Note: the PDK is modified. The flow below ran on IHP SG13G2 with a modified .lib file, in which the cells' delays, pin capacitances and power were randomly rescaled. The results are therefore not those of the original IHP SG13G2. The other PDK files (.lef, .gds, wire RC) are unchanged.

### src/rtl/keypad_pkg.sv
// Shared constants, column-scan state type and key map for the keypad BCD entry block.
package keypad_pkg;

  localparam logic [3:0] KEY_STAR = 4'hA;
  localparam logic [3:0] KEY_HASH = 4'hB;
  localparam int NUM_ROWS = 4;
  localparam int NUM_COLS = 3;
  localparam int SNAP_W   = NUM_ROWS * NUM_COLS;

  typedef enum logic [1:0] {
    StCol0,
    StCol1,
    StCol2
  } col_state_e;

  // Layout 1 2 3 / 4 5 6 / 7 8 9 / * 0 #
  function automatic logic [3:0] keymap(input logic [1:0] row, input logic [1:0] col);
    logic [3:0] code;
    if (row == 2'd3) begin
      unique case (col)
        2'd0:    code = KEY_STAR;
        2'd1:    code = 4'd0;
        default: code = KEY_HASH;
      endcase
    end else begin
      code = {2'b00, row} * 4'd3 + {2'b00, col} + 4'd1;
    end
    return code;
  endfunction

endpackage

### src/rtl/keypad_scanner.sv
// Column scan, row synchroniser, per-sweep snapshot, debounce and single-press event detection.
module keypad_scanner
  import keypad_pkg::*;
#(
  parameter int unsigned SCAN_DIV       = 50000,
  parameter int unsigned DEBOUNCE_SCANS = 20
) (
  input  logic                CLK,
  input  logic                RESET,
  input  logic [NUM_ROWS-1:0] ROW,
  output logic [NUM_COLS-1:0] COL,
  output logic                key_valid,
  output logic [3:0]          key_code
);

  localparam int unsigned DIV_W = (SCAN_DIV > 1) ? $clog2(SCAN_DIV) : 1;
  localparam int unsigned CNT_W = $clog2(DEBOUNCE_SCANS + 1);
  localparam logic [DIV_W-1:0] DIV_LAST = DIV_W'(SCAN_DIV - 1);
  localparam logic [CNT_W-1:0] CNT_MAX  = CNT_W'(DEBOUNCE_SCANS);

  col_state_e state_q, state_d;

  logic [DIV_W-1:0]    div_q, div_d;
  logic [NUM_ROWS-1:0] row_meta_q, row_sync_q;
  logic [NUM_ROWS-1:0] row_pressed;
  logic [SNAP_W-1:0]   snap_q, snap_d;
  logic [SNAP_W-1:0]   sweep_snap;
  logic [SNAP_W-1:0]   prev_q, prev_d;
  logic [SNAP_W-1:0]   accepted_q, accepted_d;
  logic [CNT_W-1:0]    stable_q, stable_d;
  logic                col_tick;
  logic                sweep_done;
  logic                accept;
  logic                press_event;
  logic [3:0]          snap_code;
  logic                key_valid_q;
  logic [3:0]          key_code_q;

  assign col_tick    = (div_q == DIV_LAST);
  assign sweep_done  = col_tick && (state_q == StCol2);
  assign row_pressed = ~row_sync_q;
  assign div_d       = col_tick ? '0 : div_q + 1'b1;

  // Column FSM: state register
  always_ff @(posedge CLK or posedge RESET) begin
    if (RESET) begin
      state_q <= StCol0;
    end else begin
      state_q <= state_d;
    end
  end

  // Column FSM: next state
  always_comb begin
    state_d = state_q;
    if (col_tick) begin
      unique case (state_q)
        StCol0:  state_d = StCol1;
        StCol1:  state_d = StCol2;
        StCol2:  state_d = StCol0;
        default: state_d = StCol0;
      endcase
    end
  end

  // Column FSM: outputs
  always_comb begin
    COL = 3'b110;
    unique case (state_q)
      StCol0:  COL = 3'b110;
      StCol1:  COL = 3'b101;
      StCol2:  COL = 3'b011;
      default: COL = 3'b110;
    endcase
  end

  always_comb begin
    snap_d = snap_q;
    if (col_tick) begin
      unique case (state_q)
        StCol0:  snap_d[3:0]  = row_pressed;
        StCol1:  snap_d[7:4]  = row_pressed;
        StCol2:  snap_d[11:8] = row_pressed;
        default: snap_d       = snap_q;
      endcase
    end
  end

  // Column 2 arrives on the closing sample, so the full sweep is visible in the same cycle.
  always_comb begin
    sweep_snap        = snap_q;
    sweep_snap[11:8]  = row_pressed;
  end

  always_comb begin
    prev_d     = prev_q;
    stable_d   = stable_q;
    accepted_d = accepted_q;
    accept     = 1'b0;
    if (sweep_done) begin
      prev_d = sweep_snap;
      if (sweep_snap == prev_q) begin
        if (stable_q < CNT_MAX) begin
          stable_d = stable_q + 1'b1;
          if (stable_d == CNT_MAX) begin
            accept     = 1'b1;
            accepted_d = sweep_snap;
          end
        end
      end else begin
        stable_d = '0;
      end
    end
  end

  always_comb begin
    snap_code = '0;
    for (int c = 0; c < NUM_COLS; c++) begin
      for (int r = 0; r < NUM_ROWS; r++) begin
        if (sweep_snap[c*NUM_ROWS+r]) begin
          snap_code = keymap(2'(r), 2'(c));
        end
      end
    end
  end

  // Only released -> single key counts; multi-key states must drain back to released first.
  assign press_event = accept && (accepted_q == '0) && $onehot(sweep_snap);

  always_ff @(posedge CLK or posedge RESET) begin
    if (RESET) begin
      div_q       <= '0;
      row_meta_q  <= '1;
      row_sync_q  <= '1;
      snap_q      <= '0;
      prev_q      <= '0;
      accepted_q  <= '0;
      stable_q    <= '0;
      key_valid_q <= 1'b0;
      key_code_q  <= '0;
    end else begin
      div_q       <= div_d;
      row_meta_q  <= ROW;
      row_sync_q  <= row_meta_q;
      snap_q      <= snap_d;
      prev_q      <= prev_d;
      accepted_q  <= accepted_d;
      stable_q    <= stable_d;
      key_valid_q <= press_event;
      if (press_event) begin
        key_code_q <= snap_code;
      end
    end
  end

  assign key_valid = key_valid_q;
  assign key_code  = key_code_q;

endmodule

### src/rtl/keypad_bcd_entry.sv
// Keypad to 3-digit BCD entry: digits shift in from the right, '*' clears, '#' signals a value.
module keypad_bcd_entry
  import keypad_pkg::*;
#(
  parameter int unsigned SCAN_DIV       = 50000,
  parameter int unsigned DEBOUNCE_SCANS = 20
) (
  input  logic                CLK,
  input  logic                RESET,
  input  logic [NUM_ROWS-1:0] ROW,
  output logic [NUM_COLS-1:0] COL,
  output logic                key_valid,
  output logic [3:0]          key_code,
  output logic [3:0]          units,
  output logic [3:0]          tens,
  output logic [3:0]          hundreds,
  output logic                value_valid
);

  logic [3:0] units_q, units_d;
  logic [3:0] tens_q, tens_d;
  logic [3:0] hundreds_q, hundreds_d;
  logic       value_valid_q, value_valid_d;

  keypad_scanner #(
    .SCAN_DIV       (SCAN_DIV),
    .DEBOUNCE_SCANS (DEBOUNCE_SCANS)
  ) u_scanner (
    .CLK       (CLK),
    .RESET     (RESET),
    .ROW       (ROW),
    .COL       (COL),
    .key_valid (key_valid),
    .key_code  (key_code)
  );

  always_comb begin
    units_d       = units_q;
    tens_d        = tens_q;
    hundreds_d    = hundreds_q;
    value_valid_d = 1'b0;
    if (key_valid) begin
      if (key_code <= 4'd9) begin
        hundreds_d = tens_q;
        tens_d     = units_q;
        units_d    = key_code;
      end else if (key_code == KEY_STAR) begin
        hundreds_d = '0;
        tens_d     = '0;
        units_d    = '0;
      end else if (key_code == KEY_HASH) begin
        value_valid_d = 1'b1;
      end
    end
  end

  always_ff @(posedge CLK or posedge RESET) begin
    if (RESET) begin
      units_q       <= '0;
      tens_q        <= '0;
      hundreds_q    <= '0;
      value_valid_q <= 1'b0;
    end else begin
      units_q       <= units_d;
      tens_q        <= tens_d;
      hundreds_q    <= hundreds_d;
      value_valid_q <= value_valid_d;
    end
  end

  assign units       = units_q;
  assign tens        = tens_q;
  assign hundreds    = hundreds_q;
  assign value_valid = value_valid_q;

endmodule

### config.mk
export PLATFORM = ihp-sg13g2
export DESIGN_NAME = keypad_bcd_entry
export DESIGN_NICKNAME = d
export VERILOG_FILES = /design/src/rtl/keypad_pkg.sv /design/src/rtl/keypad_scanner.sv /design/src/rtl/keypad_bcd_entry.sv
export SDC_FILE = /design/constraint.sdc
export NUM_CORES = 1
export LEC_CHECK = 0
export BUFFER_PORTS_ARGS = -buffer_cell sg13g2_buf_2
export CAP_MARGIN = 20
export CORE_MARGIN = 20
export CORE_UTILIZATION = 55
export CTS_BUF_LIST = sg13g2_buf_4
export DETAILED_ROUTE_END_ITERATION = 12
export GPL_TIMING_DRIVEN = 0
export LIB_FILES = /design/modified/sg13g2_stdcell_typ_1p20V_25C.lib
export PLACE_DENSITY = 0.81
export RECOVER_POWER = 25
export SYNTH_ARGS = -nofsm -noshare
export SYNTH_HDL_FRONTEND = slang
export SYNTH_SLANG_ARGS = --single-unit
### constraint.sdc
create_clock -name CLK -period 3 [get_ports CLK]
set_input_delay 0.3 -clock CLK [delete_from_list [all_inputs] [get_ports CLK]]
set_output_delay 0.3 -clock CLK [all_outputs]
set_load 0.01 [all_outputs]
### ihp-sg13g2_excerpts/config.mk
# Some lines of ihp-sg13g2/config.mk
# A value set with ?= is a default, which the design's own settings replace.
export DONT_USE_CELLS += \
sg13g2_lgcp_1 \
sg13g2_sighold \
sg13g2_slgcp_1 \
sg13g2_dfrbp_2
export CORE_MARGIN ?= 17.5
export PLACE_DENSITY ?= 0.65
export MIN_ROUTING_LAYER    ?= Metal2
export MAX_ROUTING_LAYER    ?= Metal5
### ihp-sg13g2_excerpts/tech.lef
# Some lines of ihp-sg13g2/lef/sg13g2_tech.lef
LAYER Metal1
  TYPE ROUTING ;
  DIRECTION HORIZONTAL ;
  PITCH 0.42 ;
  WIDTH 0.16 ;
END Metal1
LAYER Metal2
  TYPE ROUTING ;
  DIRECTION VERTICAL ;
  PITCH 0.48 ;
  WIDTH 0.20 ;
END Metal2
LAYER Metal3
  TYPE ROUTING ;
  DIRECTION HORIZONTAL ;
  PITCH 0.42 ;
  WIDTH 0.20 ;
END Metal3
LAYER Metal4
  TYPE ROUTING ;
  DIRECTION VERTICAL ;
  PITCH 0.48 ;
  WIDTH 0.20 ;
END Metal4
LAYER Metal5
  TYPE ROUTING ;
  DIRECTION HORIZONTAL ;
  PITCH 0.42 ;
  WIDTH 0.20 ;
END Metal5
# Some lines of ihp-sg13g2/lef/sg13g2_stdcell.lef
SITE CoreSite
  CLASS CORE ;
  SIZE 0.48 BY 3.78 ;
END CoreSite
### ihp-sg13g2_excerpts/setRC.tcl
# Some lines of ihp-sg13g2/setRC.tcl
# Resistance in kohm and capacitance in pF, per um of wire. Final timing uses extracted values instead.
set_layer_rc -layer Metal2 -resistance 2.53519E-03 -capacitance 1.69121E-04
set_layer_rc -layer Metal3 -resistance 1.54329E-03 -capacitance 1.82832E-04
set_layer_rc -layer Metal4 -resistance 6.31424E-04 -capacitance 1.66454E-04
set_layer_rc -layer Metal5 -resistance 6.84051E-04 -capacitance 8.57431E-05
set_wire_rc -signal -resistance 2.07259E-03 -capacitance 1.73072E-04
set_wire_rc -clock -resistance 2.48603E-03 -capacitance 1.44812E-04
### ihp-sg13g2_excerpts/modified/cells.lib
/* modified .lib (not the original values) */
/* An excerpt, not the whole library; the values are the modified ones that the flow read. It holds,
   for a selection of cell families, the type with the most total area after synthesis (run 1). Some
   cells of the worst setup path after layout (run 1) are included. Delay tables are given for some
   arcs of that path, cut to the rows and columns near its slews and loads. Where several tables fit
   an arc's edges, the slowest sets its delay; tables that set no delay on this path are left out.
   Further tables are examples, with their first few index points only. Other cells, attributes and
   tables are omitted. */
/* /design/modified/sg13g2_stdcell_typ_1p20V_25C.lib (modified) */
library (sg13g2_stdcell_typ_1p20V_25C) {
  delay_model : table_lookup;
  capacitive_load_unit (1,pf);
  leakage_power_unit : "1pW";
  time_unit : "1ns";
  voltage_unit : "1V";
  nom_voltage : 1.2;
  power_lut_template (POWER_7x7ds1) {
    variable_1 : input_transition_time;
    variable_2 : total_output_net_capacitance;
  }
  lu_table_template (TIMING_DELAY_7x7ds1) {
    variable_1 : input_net_transition;
    variable_2 : total_output_net_capacitance;
  }
  power_lut_template (passive_POWER_7x1ds1) {
    variable_1 : input_transition_time;
  }
  cell (sg13g2_a21oi_1) {
    area : 9.072;
    cell_leakage_power : 137.372;
    pin (Y) {
      direction : "output";
      function : "!((A1*A2)+B1)";
      timing () {
        related_pin : "A1";
        timing_sense : negative_unate;
        timing_type : combinational;
        cell_rise (TIMING_DELAY_7x7ds1) {
          index_1 ("0.0186, 0.0966, 0.174");
          index_2 ("0.001, 0.0234, 0.039");
          values ( \
            "0.0478484, 0.182277, 0.274111", \
            "0.0741008, 0.215385, 0.307651", \
            "0.0884713, 0.243221, 0.336661" \
          );
        }
      }
    }
    pin (A1) {
      direction : "input";
      capacitance : 0.00388796;
    }
    pin (A2) {
      direction : "input";
      capacitance : 0.00393384;
    }
    pin (B1) {
      direction : "input";
      capacitance : 0.00371299;
    }
  }
  cell (sg13g2_and4_1) {
    area : 14.5152;
    cell_leakage_power : 174.695;
    pin (X) {
      direction : "output";
      function : "(A*B*C*D)";
      timing () {
        related_pin : "A";
        timing_sense : positive_unate;
        timing_type : combinational;
        cell_rise (TIMING_DELAY_7x7ds1) {
          index_1 ("0.0186, 0.0966");
          index_2 ("0.001, 0.0234");
          values ( \
            "0.154745, 0.267444", \
            "0.19565, 0.309282" \
          );
        }
      }
    }
    pin (A) {
      direction : "input";
      capacitance : 0.00236977;
    }
    pin (B) {
      direction : "input";
      capacitance : 0.00249579;
    }
    pin (C) {
      direction : "input";
      capacitance : 0.00249119;
    }
    pin (D) {
      direction : "input";
      capacitance : 0.00249915;
    }
  }
  cell (sg13g2_buf_1) {
    area : 7.2576;
    cell_leakage_power : 162.166;
    pin (X) {
      direction : "output";
      function : "A";
    }
    pin (A) {
      direction : "input";
      capacitance : 0.00255763;
    }
  }
  cell (sg13g2_buf_2) {
    area : 9.072;
    pin (X) {
      direction : "output";
      function : "A";
      timing () {
        related_pin : "A";
        timing_sense : positive_unate;
        timing_type : combinational;
        cell_rise (TIMING_DELAY_7x7ds1) {
          index_1 ("0.0186, 0.0966, 0.174");
          index_2 ("0.001, 0.0468, 0.078");
          values ( \
            "0.0510222, 0.114844, 0.15467", \
            "0.0850926, 0.149898, 0.18968", \
            "0.107137, 0.17329, 0.213134" \
          );
        }
      }
    }
    pin (A) {
      direction : "input";
      capacitance : 0.00295976;
    }
  }
  cell (sg13g2_dfrbpq_1) {
    area : 48.9888;
    cell_leakage_power : 551.357;
    pin (Q) {
      direction : "output";
      function : "IQ";
      timing () {
        related_pin : "CLK";
        timing_sense : non_unate;
        timing_type : rising_edge;
        cell_rise (TIMING_DELAY_7x7ds1) {
          index_1 ("0.0186, 0.0966, 0.174");
          index_2 ("0.001, 0.0234, 0.039");
          values ( \
            "0.15006, 0.212694, 0.254277", \
            "0.186128, 0.249314, 0.291009", \
            "0.21077, 0.27384, 0.315524" \
          );
        }
      }
    }
    pin (CLK) {
      direction : "input";
      capacitance : 0.00285277;
      internal_power () {
        rise_power (passive_POWER_7x1ds1) {
          index_1 ("0.0186, 0.0966");
          values ( \
            "0.019111, 0.0184427" \
          );
        }
      }
    }
    pin (D) {
      direction : "input";
      capacitance : 0.00146221;
    }
    pin (RESET_B) {
      direction : "input";
      capacitance : 0.00523926;
    }
    ff (IQ,IQN) {
      clear : "RESET_B'";
      clocked_on : "CLK";
      next_state : "D";
    }
  }
  cell (sg13g2_inv_1) {
    area : 5.4432;
    cell_leakage_power : 86.3144;
    pin (Y) {
      direction : "output";
      function : "!(A)";
      timing () {
        related_pin : "A";
        timing_sense : negative_unate;
        timing_type : combinational;
        cell_rise (TIMING_DELAY_7x7ds1) {
          index_1 ("0.0186, 0.0966");
          index_2 ("0.001, 0.0234");
          values ( \
            "0.0361939, 0.149419", \
            "0.0701068, 0.224187" \
          );
        }
      }
    }
    pin (A) {
      direction : "input";
      capacitance : 0.00389973;
    }
  }
  cell (sg13g2_mux2_1) {
    area : 18.144;
    cell_leakage_power : 421.24;
    pin (X) {
      direction : "output";
      function : "(!S*A0)+(S*A1)";
      timing () {
        related_pin : "S";
        timing_sense : negative_unate;
        timing_type : combinational;
        when : "(A0 * !A1)";
        cell_fall (TIMING_DELAY_7x7ds1) {
          index_1 ("0.0966, 0.174, 0.3294");
          index_2 ("0.001, 0.0234");
          values ( \
            "0.161672, 0.223717", \
            "0.18167, 0.243604", \
            "0.210355, 0.272377" \
          );
        }
      }
      internal_power () {
        related_pin : "S";
        rise_power (POWER_7x7ds1) {
          index_1 ("0.0186, 0.0966, 0.174");
          index_2 ("0.001, 0.0234");
          values ( \
            "0.0109829, 0.0114434", \
            "0.0108724, 0.0113095", \
            "0.0108346, 0.0111861" \
          );
        }
      }
    }
    pin (A0) {
      direction : "input";
      capacitance : 0.00397619;
    }
    pin (A1) {
      direction : "input";
      capacitance : 0.00412499;
    }
    pin (S) {
      direction : "input";
      capacitance : 0.00722194;
    }
  }
  cell (sg13g2_nand2_1) {
    area : 7.2576;
    cell_leakage_power : 96.6823;
    pin (Y) {
      direction : "output";
      function : "!(A*B)";
      internal_power () {
        related_pin : "B";
        rise_power (POWER_7x7ds1) {
          index_1 ("0.0186, 0.0966, 0.174");
          index_2 ("0.001, 0.0234");
          values ( \
            "0.00272377, 0.00292979", \
            "0.00251076, 0.00273971", \
            "0.00267321, 0.0026536" \
          );
        }
      }
    }
    pin (A) {
      direction : "input";
      capacitance : 0.00389601;
    }
    pin (B) {
      direction : "input";
      capacitance : 0.00402046;
    }
  }
  cell (sg13g2_nand3_1) {
    area : 9.072;
    pin (Y) {
      direction : "output";
      function : "!(A*B*C)";
      timing () {
        related_pin : "B";
        timing_sense : negative_unate;
        timing_type : combinational;
        cell_fall (TIMING_DELAY_7x7ds1) {
          index_1 ("0.174, 0.3294, 0.6408, 1.263");
          index_2 ("0.0234, 0.039");
          values ( \
            "0.323356, 0.444136", \
            "0.391829, 0.521987", \
            "0.502525, 0.653548", \
            "0.667728, 0.857799" \
          );
        }
      }
    }
    pin (A) {
      direction : "input";
      capacitance : 0.00388769;
    }
    pin (B) {
      direction : "input";
      capacitance : 0.00406281;
    }
    pin (C) {
      direction : "input";
      capacitance : 0.00402188;
    }
  }
  cell (sg13g2_nor2_1) {
    area : 7.2576;
    cell_leakage_power : 82.0943;
    pin (Y) {
      direction : "output";
      function : "!(A+B)";
    }
    pin (A) {
      direction : "input";
      capacitance : 0.00310149;
    }
    pin (B) {
      direction : "input";
      capacitance : 0.00297744;
    }
  }
  cell (sg13g2_nor4_1) {
    area : 10.8864;
    pin (Y) {
      direction : "output";
      function : "!(A+B+C+D)";
      timing () {
        related_pin : "D";
        timing_sense : negative_unate;
        timing_type : combinational;
        cell_rise (TIMING_DELAY_7x7ds1) {
          index_1 ("0.0186, 0.0966, 0.174");
          index_2 ("0.001, 0.0234, 0.039");
          values ( \
            "0.0962312, 0.459923, 0.707524", \
            "0.12925, 0.494316, 0.743074", \
            "0.154895, 0.530904, 0.779451" \
          );
        }
      }
    }
    pin (A) {
      direction : "input";
      capacitance : 0.00304648;
    }
    pin (B) {
      direction : "input";
      capacitance : 0.00306306;
    }
    pin (C) {
      direction : "input";
      capacitance : 0.00303178;
    }
    pin (D) {
      direction : "input";
      capacitance : 0.00288924;
    }
  }
  cell (sg13g2_o21ai_1) {
    area : 9.072;
    cell_leakage_power : 174.763;
    pin (Y) {
      direction : "output";
      function : "!((A1+A2)*B1)";
      timing () {
        related_pin : "A1";
        timing_sense : negative_unate;
        timing_type : combinational;
        cell_rise (TIMING_DELAY_7x7ds1) {
          index_1 ("0.0186, 0.0966");
          index_2 ("0.001, 0.0234, 0.039");
          values ( \
            "0.062831, 0.210209, 0.311125", \
            "0.0896274, 0.24067, 0.341852" \
          );
        }
      }
    }
    pin (A1) {
      direction : "input";
      capacitance : 0.00354013;
    }
    pin (A2) {
      direction : "input";
      capacitance : 0.00350763;
    }
    pin (B1) {
      direction : "input";
      capacitance : 0.00337011;
    }
  }
  cell (sg13g2_or2_1) {
    area : 9.072;
    cell_leakage_power : 133.278;
    pin (X) {
      direction : "output";
      function : "(A+B)";
    }
    pin (A) {
      direction : "input";
      capacitance : 0.00266625;
    }
    pin (B) {
      direction : "input";
      capacitance : 0.00248089;
    }
  }
  cell (sg13g2_or4_1) {
    area : 14.5152;
    pin (X) {
      direction : "output";
      function : "(A+B+C+D)";
      timing () {
        related_pin : "D";
        timing_sense : positive_unate;
        timing_type : combinational;
        cell_fall (TIMING_DELAY_7x7ds1) {
          index_1 ("0.3294, 0.6408");
          index_2 ("0.001, 0.0234, 0.039");
          values ( \
            "0.215041, 0.298745, 0.338327", \
            "0.267411, 0.355105, 0.394978" \
          );
        }
      }
    }
    pin (A) {
      direction : "input";
      capacitance : 0.00279488;
    }
    pin (B) {
      direction : "input";
      capacitance : 0.00269692;
    }
    pin (C) {
      direction : "input";
      capacitance : 0.00266154;
    }
    pin (D) {
      direction : "input";
      capacitance : 0.00257287;
    }
  }
  cell (sg13g2_xor2_1) {
    area : 14.5152;
    cell_leakage_power : 223.629;
    pin (X) {
      direction : "output";
      function : "(A^B)";
      timing () {
        related_pin : "A";
        timing_sense : non_unate;
        timing_type : combinational;
        cell_fall (TIMING_DELAY_7x7ds1) {
          index_1 ("0.174, 0.3294, 0.6408");
          index_2 ("0.001, 0.0234");
          values ( \
            "0.0904816, 0.204496", \
            "0.116423, 0.256764", \
            "0.151587, 0.338706" \
          );
        }
      }
    }
    pin (A) {
      direction : "input";
      capacitance : 0.00591763;
    }
    pin (B) {
      direction : "input";
      capacitance : 0.00528968;
    }
  }
}
(results with the modified .lib)
# Cells and area after synthesis (run 1), for the excerpt's cell types
# synth_cell_usage
cell	n	area_um2
dfrbpq_1	81	3968.1
mux2_1	35	635.0
nand2_1	40	290.3
xor2_1	20	290.3
o21ai_1	30	272.2
nor2_1	21	152.4
nor4_1	13	141.5
inv_1	16	87.1
a21oi_1	8	72.6
buf_1	10	72.6
buf_2	6	54.4
nand3_1	6	54.4
and4_1	2	29.0
or2_1	3	27.2
or4_1	1	14.5
other types (15)	62	716.5
all cells	354	6878.2

# Cell delays on the worst setup path of the routed design (run 1)
# With extracted wires. A load is pins plus wire; the timer also models wire resistance, so a delay can differ from the table's value at that load.
# layout_launch
path_type	register -> register
launch_clk_at_ns	0.2597
# layout_path_arcs
cell	arc	edges	input_wire_delay_ns	input_transition_ns	fanout	load_cap_pF	cell_delay_ns
dfrbpq_1	CLK -> Q	rise -> rise	0.0000	0.0385	1	0.0039	0.1674
buf_2	A -> X	rise -> rise	0.0000	0.0265	3	0.0237	0.0858
buf_1	A -> X	rise -> rise	0.0002	0.0527	8	0.0592	0.2090
xor2_1	A -> X	rise -> fall	0.0002	0.2231	1	0.0056	0.1240
nor4_1	D -> Y	fall -> rise	0.0001	0.0734	1	0.0136	0.3236
nand3_1	B -> Y	rise -> fall	0.0003	0.3737	7	0.0378	0.5301
or4_1	D -> X	fall -> fall	0.0007	0.4537	1	0.0041	0.2479
buf_2	A -> X	fall -> fall	0.0000	0.0509	5	0.0309	0.1059
nor3_2	C -> Y	fall -> rise	0.0001	0.0542	4	0.0334	0.2772
buf_1	A -> X	rise -> rise	0.0008	0.3226	3	0.0237	0.1839
buf_1	A -> X	rise -> rise	0.0001	0.0954	8	0.0718	0.2576
mux2_1	S -> X	rise -> fall	0.0005	0.2690	1	0.0074	0.2168
# layout_path_end
arrival_ns	2.9920
t_required_ns	3.1533
setup_slack_ns	0.1612

(results with the modified .lib)
==> results of run 1 <==
-- critical path: cells and delay by family (launching register included) --
kind / cells / cell delay [ns]
AND/OR/NAND/NOR: 4 / 1.38
buffers and inverters: 5 / 0.85
multiplexers: 1 / 0.22
flip-flops: 1 / 0.17
XOR/XNOR: 1 / 0.12
-- sequential cells by signal, summed over array words and instances, names as in the netlist --
name,cells
hundreds,4
u_scanner.row_meta_q,4
tens,4
units,4
u_scanner.snap_q,8
u_scanner.accepted_q,12
u_scanner.key_valid,1
value_valid,1
u_scanner.state_q,2
u_scanner.row_sync_q,4
u_scanner.div_q,16
u_scanner.stable_q,5
u_scanner.key_code,4
u_scanner.prev_q,12
-- through the flow --
step	instances	TNS (ns)
floorplan	354	0
global placement	380	-63.82
detailed placement	409	0
CTS	441	0
global route	442	0
finish	442	0
-- per-layer routing --
metal	up-vias	track usage, %
Metal1	1434	-
Metal4	0	0.0393
Metal2	1272	16.4
Metal5	-	0
Metal3	49	10.2
-- cells by family (layout without fill, tap and decap cells) --
group	count (synthesis)	in the layout	synth area share, %
AO/OA/AOI/OAI	45	45	6.22
XOR/XNOR	34	34	7.18
buffers and inverters	35	123	3.75
flip-flops	81	81	57.7
multiplexers	35	35	9.23
AND/OR/NAND/NOR	124	124	15.9
-- cells in the final DEF, fill, tap and decap left out, types with 2 or more instances in the layout --
| cell type | Yosys | routed |
|---|---|---|
| nor2_1 | 21 | 21 |
| o21ai_1 | 30 | 30 |
| a21o_1 | 2 | 2 |
| and4_1 | 2 | 2 |
| xnor2_1 | 14 | 14 |
| or2_1 | 3 | 3 |
| nand4_1 | 6 | 6 |
| mux2_1 | 35 | 35 |
| buf_1 | 10 | 46 |
| nor4_1 | 13 | 13 |
| buf_2 | 6 | 25 |
| buf_4 | 3 | 21 |
| nand2_1 | 40 | 40 |
| nand2b_1 | 8 | 8 |
| nand3_1 | 6 | 6 |
| a22oi_1 | 4 | 4 |
| xor2_1 | 20 | 20 |
| inv_1 | 16 | 31 |
| nor2b_1 | 5 | 5 |
| a21oi_1 | 8 | 8 |
| nor3_1 | 9 | 9 |
| and2_1 | 2 | 2 |
| nand3b_1 | 4 | 4 |
| dfrbpq_1 | 81 | 81 |
-- path summary, 6_finish.rpt --
| path | start | end | slack [ns] | depth (start not counted) |
|---|---|---|---|---|
| setup / recovery | u_scanner.row_sync_q[0]$_DFF_PP1_ | u_scanner.accepted_q[4]$_DFFE_PP0P_ | 0.16 | 11 |
| hold / removal | ROW[2] | u_scanner.row_meta_q[2]$_DFF_PP1_ | 0.15 | 2 |
| setup reg to reg | u_scanner.row_sync_q[0]$_DFF_PP1_ | u_scanner.accepted_q[4]$_DFFE_PP0P_ | 0.16 | 11 |
| hold reg to reg | u_scanner.row_meta_q[0]$_DFF_PP1_ | u_scanner.row_sync_q[0]$_DFF_PP1_ | 0.19 | 0 |
| max in group asynchronous | RESET | u_scanner.accepted_q[5]$_DFFE_PP0P_ | 1.89 | 6 |
| min in group asynchronous | RESET | u_scanner.snap_q[3]$_DFFE_PP0P_ | 0.40 | 3 |
-- report_power, final --
group	switching [mW]	total, mW	internal (mW)
Clock	0.262	0.691	0.429
Sequential	0.000595	2.51	2.51
Combinational	0.0353	0.0591	0.0237
-- final cells by class --
cell class / count / share of cell area [%]
inverter: 16 / 1.14
sequential: 81 / 51.8
clock buffer: 17 / 3.22
timing repair buffer: 56 / 5.85
clock inverter: 15 / 1.07
multi-input combinational: 238 / 34.7
buffer: 19 / 2.23
-- repair_timing --
action,CTS,global route
hold buffers,0,0
setup buffers,0,1
hold endpoints to repair,0,0
endpoints found under the setup margin,0,4
==> flow_summary_export.csv, run 1 <==
group,metric,value,unit
worst_setup_path,path_cells,"buf_2, buf_1, xor2_1, nor4_1, nand3_1, or4_1, buf_2, nor3_2, buf_1, buf_1, mux2_1",
detailed_routing,drt_iter0_markers,112,
worst_setup_path,arrival,2.99,ns
worst_setup_path,crit_required,3.15,ns
placed_design,port_buffers,26,
final_layout,multi_input_area,0.00265,mm2
global_route,grt_pass1_wl,17.5,mm
pwr,peakVddDrop,3.87,mV
final_layout,design_area,0.00765,mm2
timing,setup_violations,0,
placed_design,placed_area,0.00732,mm2
die,core,0.0118,mm2
run,cap_violations,0,
final_layout,n_antenna_cell,0,
final_layout,final_util,64.9,%
clocking,cts_buffers,17,
worst_setup_path,cp_max_fo,8,
detailed_routing,viasPerCell,6.23,
die,die_h,152,um
global_route,grt_max_degree,17,
synth,synthesis.nets,360,
global_route,grt_use_total,6.48,%
final_layout,fillers,568,
synth,synth_area_leader_cell,"dfrbpq_1",
worst_setup_path,worstSetupPathType,"reg2reg",
clocking,clkTransAtPathRegs,0.04,ns
detailed_routing,highest_layer,"Metal4",
synth,yosys.cell_types.count,30,
global_route,antenna_found_initial,0,
detailed_routing,wire_per_inst,24.3,um
timing,relSlewSlack,68.7,%
die,die_width,152,um
timing,hold_viol_final,0,
timing,fmax,352,MHz
worst_setup_path,endpoint_kind,"flop",
timing,fin_crit,2.84,ns
worst_setup_path,slowest_stage,"nand3_1",
timing,worst_slack,0.161,ns
worst_setup_path,slowest_delay,0.53,ns
pwr,p_per_area,426,mW/mm2
timing,rsz0062_at_grt,"no",
synth,yosys_most_used_dff,"dfrbpq_1",
synth,synth-seq-cells,81,
clocking,cts.sinks,81,
detailed_routing,wl_metal2,5.72,mm
final_layout,syn2layout_area_growth,11.3,%
global_route,gr-total-overflow,0,
die,initial_core_util,58.4,%
synth,seq_area_frac_synth,57.7,%
outcome,status,"finished, violations left",
detailed_routing,vias,2755,
synth,synth_cells,354,
placed_design,dpl.hpwl,7.84,mm
final_layout,seq_area,0.00397,mm2
timing,fanout_violations,1,
synth,synth_warnings,1,
synth,yosys.area.top_type_share,57.7,%
timing,report.final.slew_viol_count,0,
clocking,clockBufferDepth,2,
hold_path,hold_path_class,"in2reg",
die,taps,0,
detailed_routing,ant_nets,0,
pwr,p_leak,307,nW
synth,synthTopCellsByArea,"dfrbpq_1 (58%), mux2_1 (9.2%), nand2_1 (4.2%), xor2_1 (4.2%), o21ai_1 (4.0%)",
clocking,htree_levels,4,
synth,syn_area,0.00688,mm2
synth,synthMostInstantiatedCell,"dfrbpq_1",
synth,synthTopCellsByCount,"dfrbpq_1 (81), nand2_1 (40), mux2_1 (35)",
timing,finalCritPeriodShare,94.6,%
clocking,ctsRootBufferMaster,"buf_4",
detailed_routing,wl_metal4,213,um
detailed_routing,postRouteWirelength,10.7,mm
timing,worst_pin_slew,0.784,ns
worst_setup_path,cp_common_cell,"buf_1",
global_route,grt_pass1_vias,2816,
die,num_io_pins,27,
die,fp.dieArea,0.0231,mm2
clocking,cts-resized-gates,0,
synth,syn_avg_cell_area,19.4,um2
outcome,violations,"max-fanout violations",
placed_design,gp_congestion,0.524,
detailed_routing,remaining_drc_errors,0,
detailed_routing,drtPass1Iterations,4,
final_layout,drive_gt1_share,10.9,%
clocking,clk_latency,0.27,ns
detailed_routing,wl_metal3,4.81,mm
final_layout,fin_nets,435,
timing,holdWs,0.149,ns
die,placementRows,28,
pwr,total_power,3.26,mW
timing,skew,0.00666,ns
clocking,cts_tree,"done",
placed_design,place_ws,0.128,ns
worst_setup_path,start_kind,"flop",
(Power assumes the default switching activity.)
==> run 2, diff against run 1 <==
--- a/config.mk
+++ b/config.mk
@@ -7,7 +7,6 @@
 export LEC_CHECK = 0
 export BUFFER_PORTS_ARGS = -buffer_cell sg13g2_buf_2
 export CAP_MARGIN = 20
-export CORE_MARGIN = 20
 export CORE_UTILIZATION = 55
 export CTS_BUF_LIST = sg13g2_buf_4
 export DETAILED_ROUTE_END_ITERATION = 12
(results with the modified .lib)
==> flow_summary_export.csv, run 2 (same netlist as run 1, synthesis figures left out) <==
group,metric,value,unit
clocking,htree_levels,4,
final_layout,syn2layout_area_growth,11.5,%
final_layout,fin_nets,435,
final_layout,largest_register_ffs,16,
final_layout,multi_input_area,0.00265,mm2
detailed_routing,vias,2775,
final_layout,largest_register,"u_scanner.div_q",
detailed_routing,wl_metal4,481,um
global_route,grt_pass1_vias,2833,
worst_setup_path,r2r-end,"u_scanner.accepted_q[5]$_DFFE_PP0P_",
die,placementRows,29,
final_layout,fillers,603,
placed_design,placed_area,0.00732,mm2
final_layout,design_area,0.00767,mm2
worst_setup_path,worstSetupPathType,"reg2reg",
worst_setup_path,slowest_stage,"nand3_1",
worst_setup_path,start_kind,"flop",
placed_design,dpl.hpwl,7.81,mm
timing,setup_violations,0,
clocking,clkTransAtPathRegs,0.04,ns
detailed_routing,ant_nets,0,
timing,fin_crit,2.71,ns
clocking,ctsRootBufferMaster,"buf_4",
final_layout,final_util,62.8,%
worst_setup_path,reg2reg_depth,11,
outcome,status,"finished, violations left",
die,die_h,147,um
clocking,cts_buffers,17,
placed_design,port_buffers,26,
die,die_width,147,um
detailed_routing,viasPerCell,6.28,
timing,fin_setup_tns,0,ns
timing,worst_pin_slew,0.830,ns
worst_setup_path,path_cells,"buf_4, buf_1, xor2_1, nor4_1, nand3_1, or4_1, buf_2, nor3_2, buf_1, buf_1, mux2_1",
final_layout,drive_gt1_share,12.4,%
worst_setup_path,cp_common_cell,"buf_1",
die,core,0.0122,mm2
global_route,gr-total-overflow,0,
worst_setup_path,cp_max_fo,8,
detailed_routing,drtPass1Iterations,4,
timing,relSlewSlack,66.9,%
worst_setup_path,arrival,2.87,ns
global_route,grt_pass1_wl,17.9,mm
final_layout,largestRegisters,"u_scanner.div_q (16), u_scanner.accepted_q (12), u_scanner.prev_q (12)",
clocking,cts.sinks,81,
global_route,antenna_found_initial,0,
die,taps,0,
run,cap_violations,0,
die,initial_core_util,56.3,%
worst_setup_path,crit_required,3.16,ns
pwr,peakVddDrop,3.10,mV
timing,finalCritPeriodShare,90.5,%
clocking,clockBufferDepth,2,
worst_setup_path,endpoint,"u_scanner.accepted_q[5]$_DFFE_PP0P_",
hold_path,hold_path_class,"in2reg",
clocking,clk_latency,0.27,ns
pwr,p_per_area,426,mW/mm2
detailed_routing,drt_iter0_markers,135,
detailed_routing,wl_metal3,4.54,mm
timing,skew,0.00977,ns
clocking,cts_tree,"done",
worst_setup_path,endpoint_kind,"flop",
worst_setup_path,cp-startpoint,"u_scanner.row_sync_q[1]$_DFF_PP1_",
die,num_io_pins,27,
timing,hold_viol_final,0,
timing,fmax,368,MHz
worst_setup_path,slowest_delay,0.46,ns
die,fp.dieArea,0.0216,mm2
final_layout,n_antenna_cell,0,
global_route,grt_use_total,7.27,%
detailed_routing,wire_per_inst,24.3,um
detailed_routing,postRouteWirelength,10.7,mm
detailed_routing,remaining_drc_errors,0,
final_layout,seq_area,0.00397,mm2
pwr,p_leak,332,nW
detailed_routing,wl_metal2,5.69,mm
timing,fanout_violations,1,
global_route,grt_max_degree,17,
outcome,violations,"max-fanout violations",
placed_design,gp_congestion,0.464,
worst_setup_path,ff2ff_setup_slack,0.29,ns
final_layout,mostFrequentLayoutCell,"dfrbpq_1",
worst_setup_path,rr_startpoint,"u_scanner.row_sync_q[1]$_DFF_PP1_",
timing,rsz0062_at_grt,"no",
timing,report.final.slew_viol_count,0,
final_layout,layout_common_cells,"dfrbpq_1 (81), nand2_1 (40), buf_1 (39)",
clocking,cts-resized-gates,0,
run 2: through the flow:
stage	worst slack (ns)	power, mW	hold WS, ns	instances
after global placement	-0.804	2.61	0.177	380
after detailed placement	0.192	2.60	0.177	409
final	0.285	3.27	0.150	442
after CTS	0.149	3.28	0.136	441
after global routing	0.0975	3.33	0.112	442
after floorplan	0.00586	2.60	0.176	354
run 2: routing by layer:
| layer | track usage, % | part of all wire [%] |
|---|---|---|
| Metal5 | 0 | 0.36 |
| Metal4 | 0.0858 | 4.5 |
| Metal3 | 10.6 | 42 |
| Metal2 | 19.5 | 53 |
run 2: area by class of cell:
class,instances,share of cell area (%)
sequential,81,51.8
multi-input combinational,238,34.6
timing repair buffer,56,6.01
clock buffer,17,3.22
buffer,19,2.22
inverter,16,1.14
clock inverter,15,1.06
run 2: worst min-delay path by stage:
stage,from,end,slack [ns],cells after the start
final,ROW[2],u_scanner.row_meta_q[2]$_DFF_PP1_,0.15,2
after global routing,ROW[0],u_scanner.row_meta_q[0]$_DFF_PP1_,0.11,2
after CTS,ROW[2],u_scanner.row_meta_q[2]$_DFF_PP1_,0.14,2
after detailed placement,u_scanner.row_meta_q[0]$_DFF_PP1_,u_scanner.row_sync_q[0]$_DFF_PP1_,0.18,0
after global placement,u_scanner.row_meta_q[0]$_DFF_PP1_,u_scanner.row_sync_q[0]$_DFF_PP1_,0.18,0
after floorplan,u_scanner.row_meta_q[0]$_DFF_PP1_,u_scanner.row_sync_q[0]$_DFF_PP1_,0.18,0
run 2: report_power, final:
group          internal, mW  switching (mW)
combinational        0.0239          0.0343
sequential             2.51        0.000584
clock                 0.429           0.270
total                  2.97           0.305
run 2: repair_timing:
item	in CTS	in global routing
endpoints found under the setup margin	0	4
hold buffers	0	0
setup buffers	0	1
run 2: worst max-delay path, delay by kind of cell, from the launching register on:
family | cells | cell delay (ns)
buf+inv | 5 | 0.78
xor+xnor | 1 | 0.13
mux | 1 | 0.21
simple gates | 4 | 1.30
flops | 1 | 0.17
==> run 3, diff against run 2 <==
--- a/config.mk
+++ b/config.mk
@@ -7,6 +7,7 @@
 export LEC_CHECK = 0
 export BUFFER_PORTS_ARGS = -buffer_cell sg13g2_buf_2
 export CAP_MARGIN = 20
+export CORE_MARGIN = 35
 export CORE_UTILIZATION = 55
 export CTS_BUF_LIST = sg13g2_buf_4
 export DETAILED_ROUTE_END_ITERATION = 12
(results with the modified .lib)
==> flow_summary_export.csv, run 3 (same netlist as run 1, synthesis figures left out) <==
group,metric,value,unit
global_route,grt_use_total,4.56,%
clocking,htree_levels,4,
die,placementRows,28,
timing,report.final.slew_viol_count,0,
pwr,internal_power,2.97,mW
final_layout,design_area,0.00767,mm2
pwr,peakVddDrop,5.04,mV
die,fp.dieArea,0.0331,mm2
worst_setup_path,path_buf_inv,5,
placed_design,place_ws,0.128,ns
worst_setup_path,arrival,2.89,ns
final_layout,n_antenna_cell,0,
global_route,grt_pass1_vias,2734,
timing,fanout_violations,1,
die,die_width,182,um
global_route,gr-total-overflow,0,
global_route,grt_max_degree,17,
detailed_routing,highest_layer,"Metal4",
clocking,cts_tree,"done",
clocking,cts_buffers,17,
pwr,p_leak,306,nW
die,initial_core_util,58.4,%
clocking,clockBufferDepth,2,
final_layout,fin_nets,435,
die,num_io_pins,27,
pwr,switchingPower,0.297,mW
timing,holdWs,0.148,ns
pwr,clkPwrFrac,21.2,%
die,core,0.0118,mm2
timing,finalCritPeriodShare,91.2,%
final_layout,largest_register_ffs,16,
timing,skew,0.0128,ns
timing,rsz0062_at_grt,"no",
worst_setup_path,cpLargestDelayFamily,"simple AND/OR/NAND/NOR gates",
detailed_routing,vias,2725,
worst_setup_path,endpoint_kind,"flop",
timing,fmax,365,MHz
pwr,switching_share,9.10,%
final_layout,syn2layout_area_growth,11.4,%
detailed_routing,remaining_drc_errors,0,
timing,relSlewSlack,68.7,%
detailed_routing,wire_per_inst,25.4,um
final_layout,drive_gt1_share,12.2,%
placed_design,port_buffers,26,
global_route,grt_pass1_wl,17.6,mm
hold_path,hold_path_class,"in2reg",
timing,fin_crit,2.74,ns
worst_setup_path,cp_common_cell,"buf_1",
detailed_routing,postRouteWirelength,11.2,mm
detailed_routing,wl_metal2,5.79,mm
worst_setup_path,path_cells,"buf_4, buf_1, xor2_1, nor4_1, nand3_1, or4_1, buf_2, nor3_2, buf_1, buf_1, mux2_1",
placed_design,dp.cells,409,
clocking,cts.sinks,81,
final_layout,layout_common_cells,"dfrbpq_1 (81), buf_1 (40), nand2_1 (40)",
clocking,ctsRootBufferMaster,"buf_4",
pwr,pwr-share-comb,1.8,%
detailed_routing,drt_iter0_markers,173,
clocking,clk_latency,0.27,ns
timing,worst_slack,0.263,ns
detailed_routing,drtPass1Iterations,4,
worst_setup_path,cp_max_fo,8,
timing,hold_viol_final,0,
pwr,p_per_area,426,mW/mm2
final_layout,largest_register,"u_scanner.div_q",
detailed_routing,ant_nets,0,
placed_design,placed_area,0.00732,mm2
die,taps,0,
worst_setup_path,slowest_delay,0.46,ns
placed_design,dpl.hpwl,8.23,mm
timing,setup_violations,0,
final_layout,final_cells,442,
placed_design,gp_congestion,0.519,
outcome,status,"finished, violations left",
detailed_routing,wl_metal3,5.15,mm
run,cap_violations,0,
final_layout,seq_area,0.00397,mm2
pwr,p_seq_share,77.0,%
final_layout,fillers,576,
worst_setup_path,slowest_stage,"nand3_1",
outcome,violations,"max-fanout violations",
pwr,total_power,3.26,mW
global_route,antenna_found_initial,0,
final_layout,mostFrequentLayoutCell,"dfrbpq_1",
worst_setup_path,start_kind,"flop",
worst_setup_path,crit_required,3.16,ns
timing,worst_pin_slew,0.784,ns
detailed_routing,viasPerCell,6.17,
final_layout,multi_input_area,0.00265,mm2
final_layout,largestRegisters,"u_scanner.div_q (16), u_scanner.accepted_q (12), u_scanner.prev_q (12)",
detailed_routing,wl_metal4,280,um
clocking,cts-resized-gates,0,
die,die_h,182,um
clocking,clkTransAtPathRegs,0.04,ns
worst_setup_path,worstSetupPathType,"reg2reg",
## run 3: final timing paths
| check | start | to | slack [ns] | cells past startpoint |
|---|---|---|---|---|
| max in group asynchronous | RESET | u_scanner.accepted_q[5]$_DFFE_PP0P_ | 1.92 | 6 |
| min reg2reg | u_scanner.row_meta_q[3]$_DFF_PP1_ | u_scanner.row_sync_q[3]$_DFF_PP1_ | 0.19 | 0 |
| min | ROW[2] | u_scanner.row_meta_q[2]$_DFF_PP1_ | 0.15 | 2 |
| min in group asynchronous | RESET | u_scanner.snap_q[2]$_DFFE_PP0P_ | 0.38 | 3 |
| max reg2reg | u_scanner.row_sync_q[1]$_DFF_PP1_ | u_scanner.accepted_q[7]$_DFFE_PP0P_ | 0.26 | 11 |
| max | u_scanner.row_sync_q[1]$_DFF_PP1_ | u_scanner.accepted_q[7]$_DFFE_PP0P_ | 0.26 | 11 |
## run 3: worst register-to-register path: stages, from the launching register on
cell	delay, ns
dfrbpq_1	0.17
buf_4	0.08
buf_1	0.19
xor2_1	0.13
nor4_1	0.34
nand3_1	0.46
or4_1	0.24
buf_2	0.10
nor3_2	0.29
buf_1	0.18
buf_1	0.26
mux2_1	0.21
## run 3: cell type report
type                            instances  area share [%]
Sequential cell                        81            51.8
Multi-Input combinational cell        238            34.6
Timing Repair Buffer                   56            5.99
Clock buffer                           17            3.22
Buffer                                 19            2.22
Inverter                               16            1.14
Clock inverter                         15            1.07
## run 3: power groups by stage
| stage | sequential, mW | combinational (mW) | clock [mW] |
|---|---|---|---|
| floorplan | 2.56 | 0.0366 | 0 |
| global placement | 2.57 | 0.0477 | 0 |
| detailed placement | 2.54 | 0.0584 | 0 |
| CTS | 2.51 | 0.0589 | 0.703 |
| global route | 2.51 | 0.0639 | 0.748 |
| finish | 2.51 | 0.0585 | 0.691 |
## run 3: metrics by stage
| stage | util (%) | setup TNS (ns) |
|---|---|---|
| after floorplan | - | 0 |
| after global placement | 60.4 | -63.76 |
| after detailed placement | 62.1 | 0 |
| after CTS | 64.9 | 0 |
| after global routing | 65.0 | 0 |
| final | 65.0 | 0 |
## run 3: what timing repair did
item | 4_1_cts | 5_1_grt
hold buffers | 0 | 0
setup endpoints to repair | 0 | 4
setup buffers | 0 | 1
## run 3: per-layer routing
metal,GRT usage [%],up-vias
Metal3,7.61,61
Metal2,10.9,1230
Metal5,0,-
Metal4,0,0
Metal1,-,1434
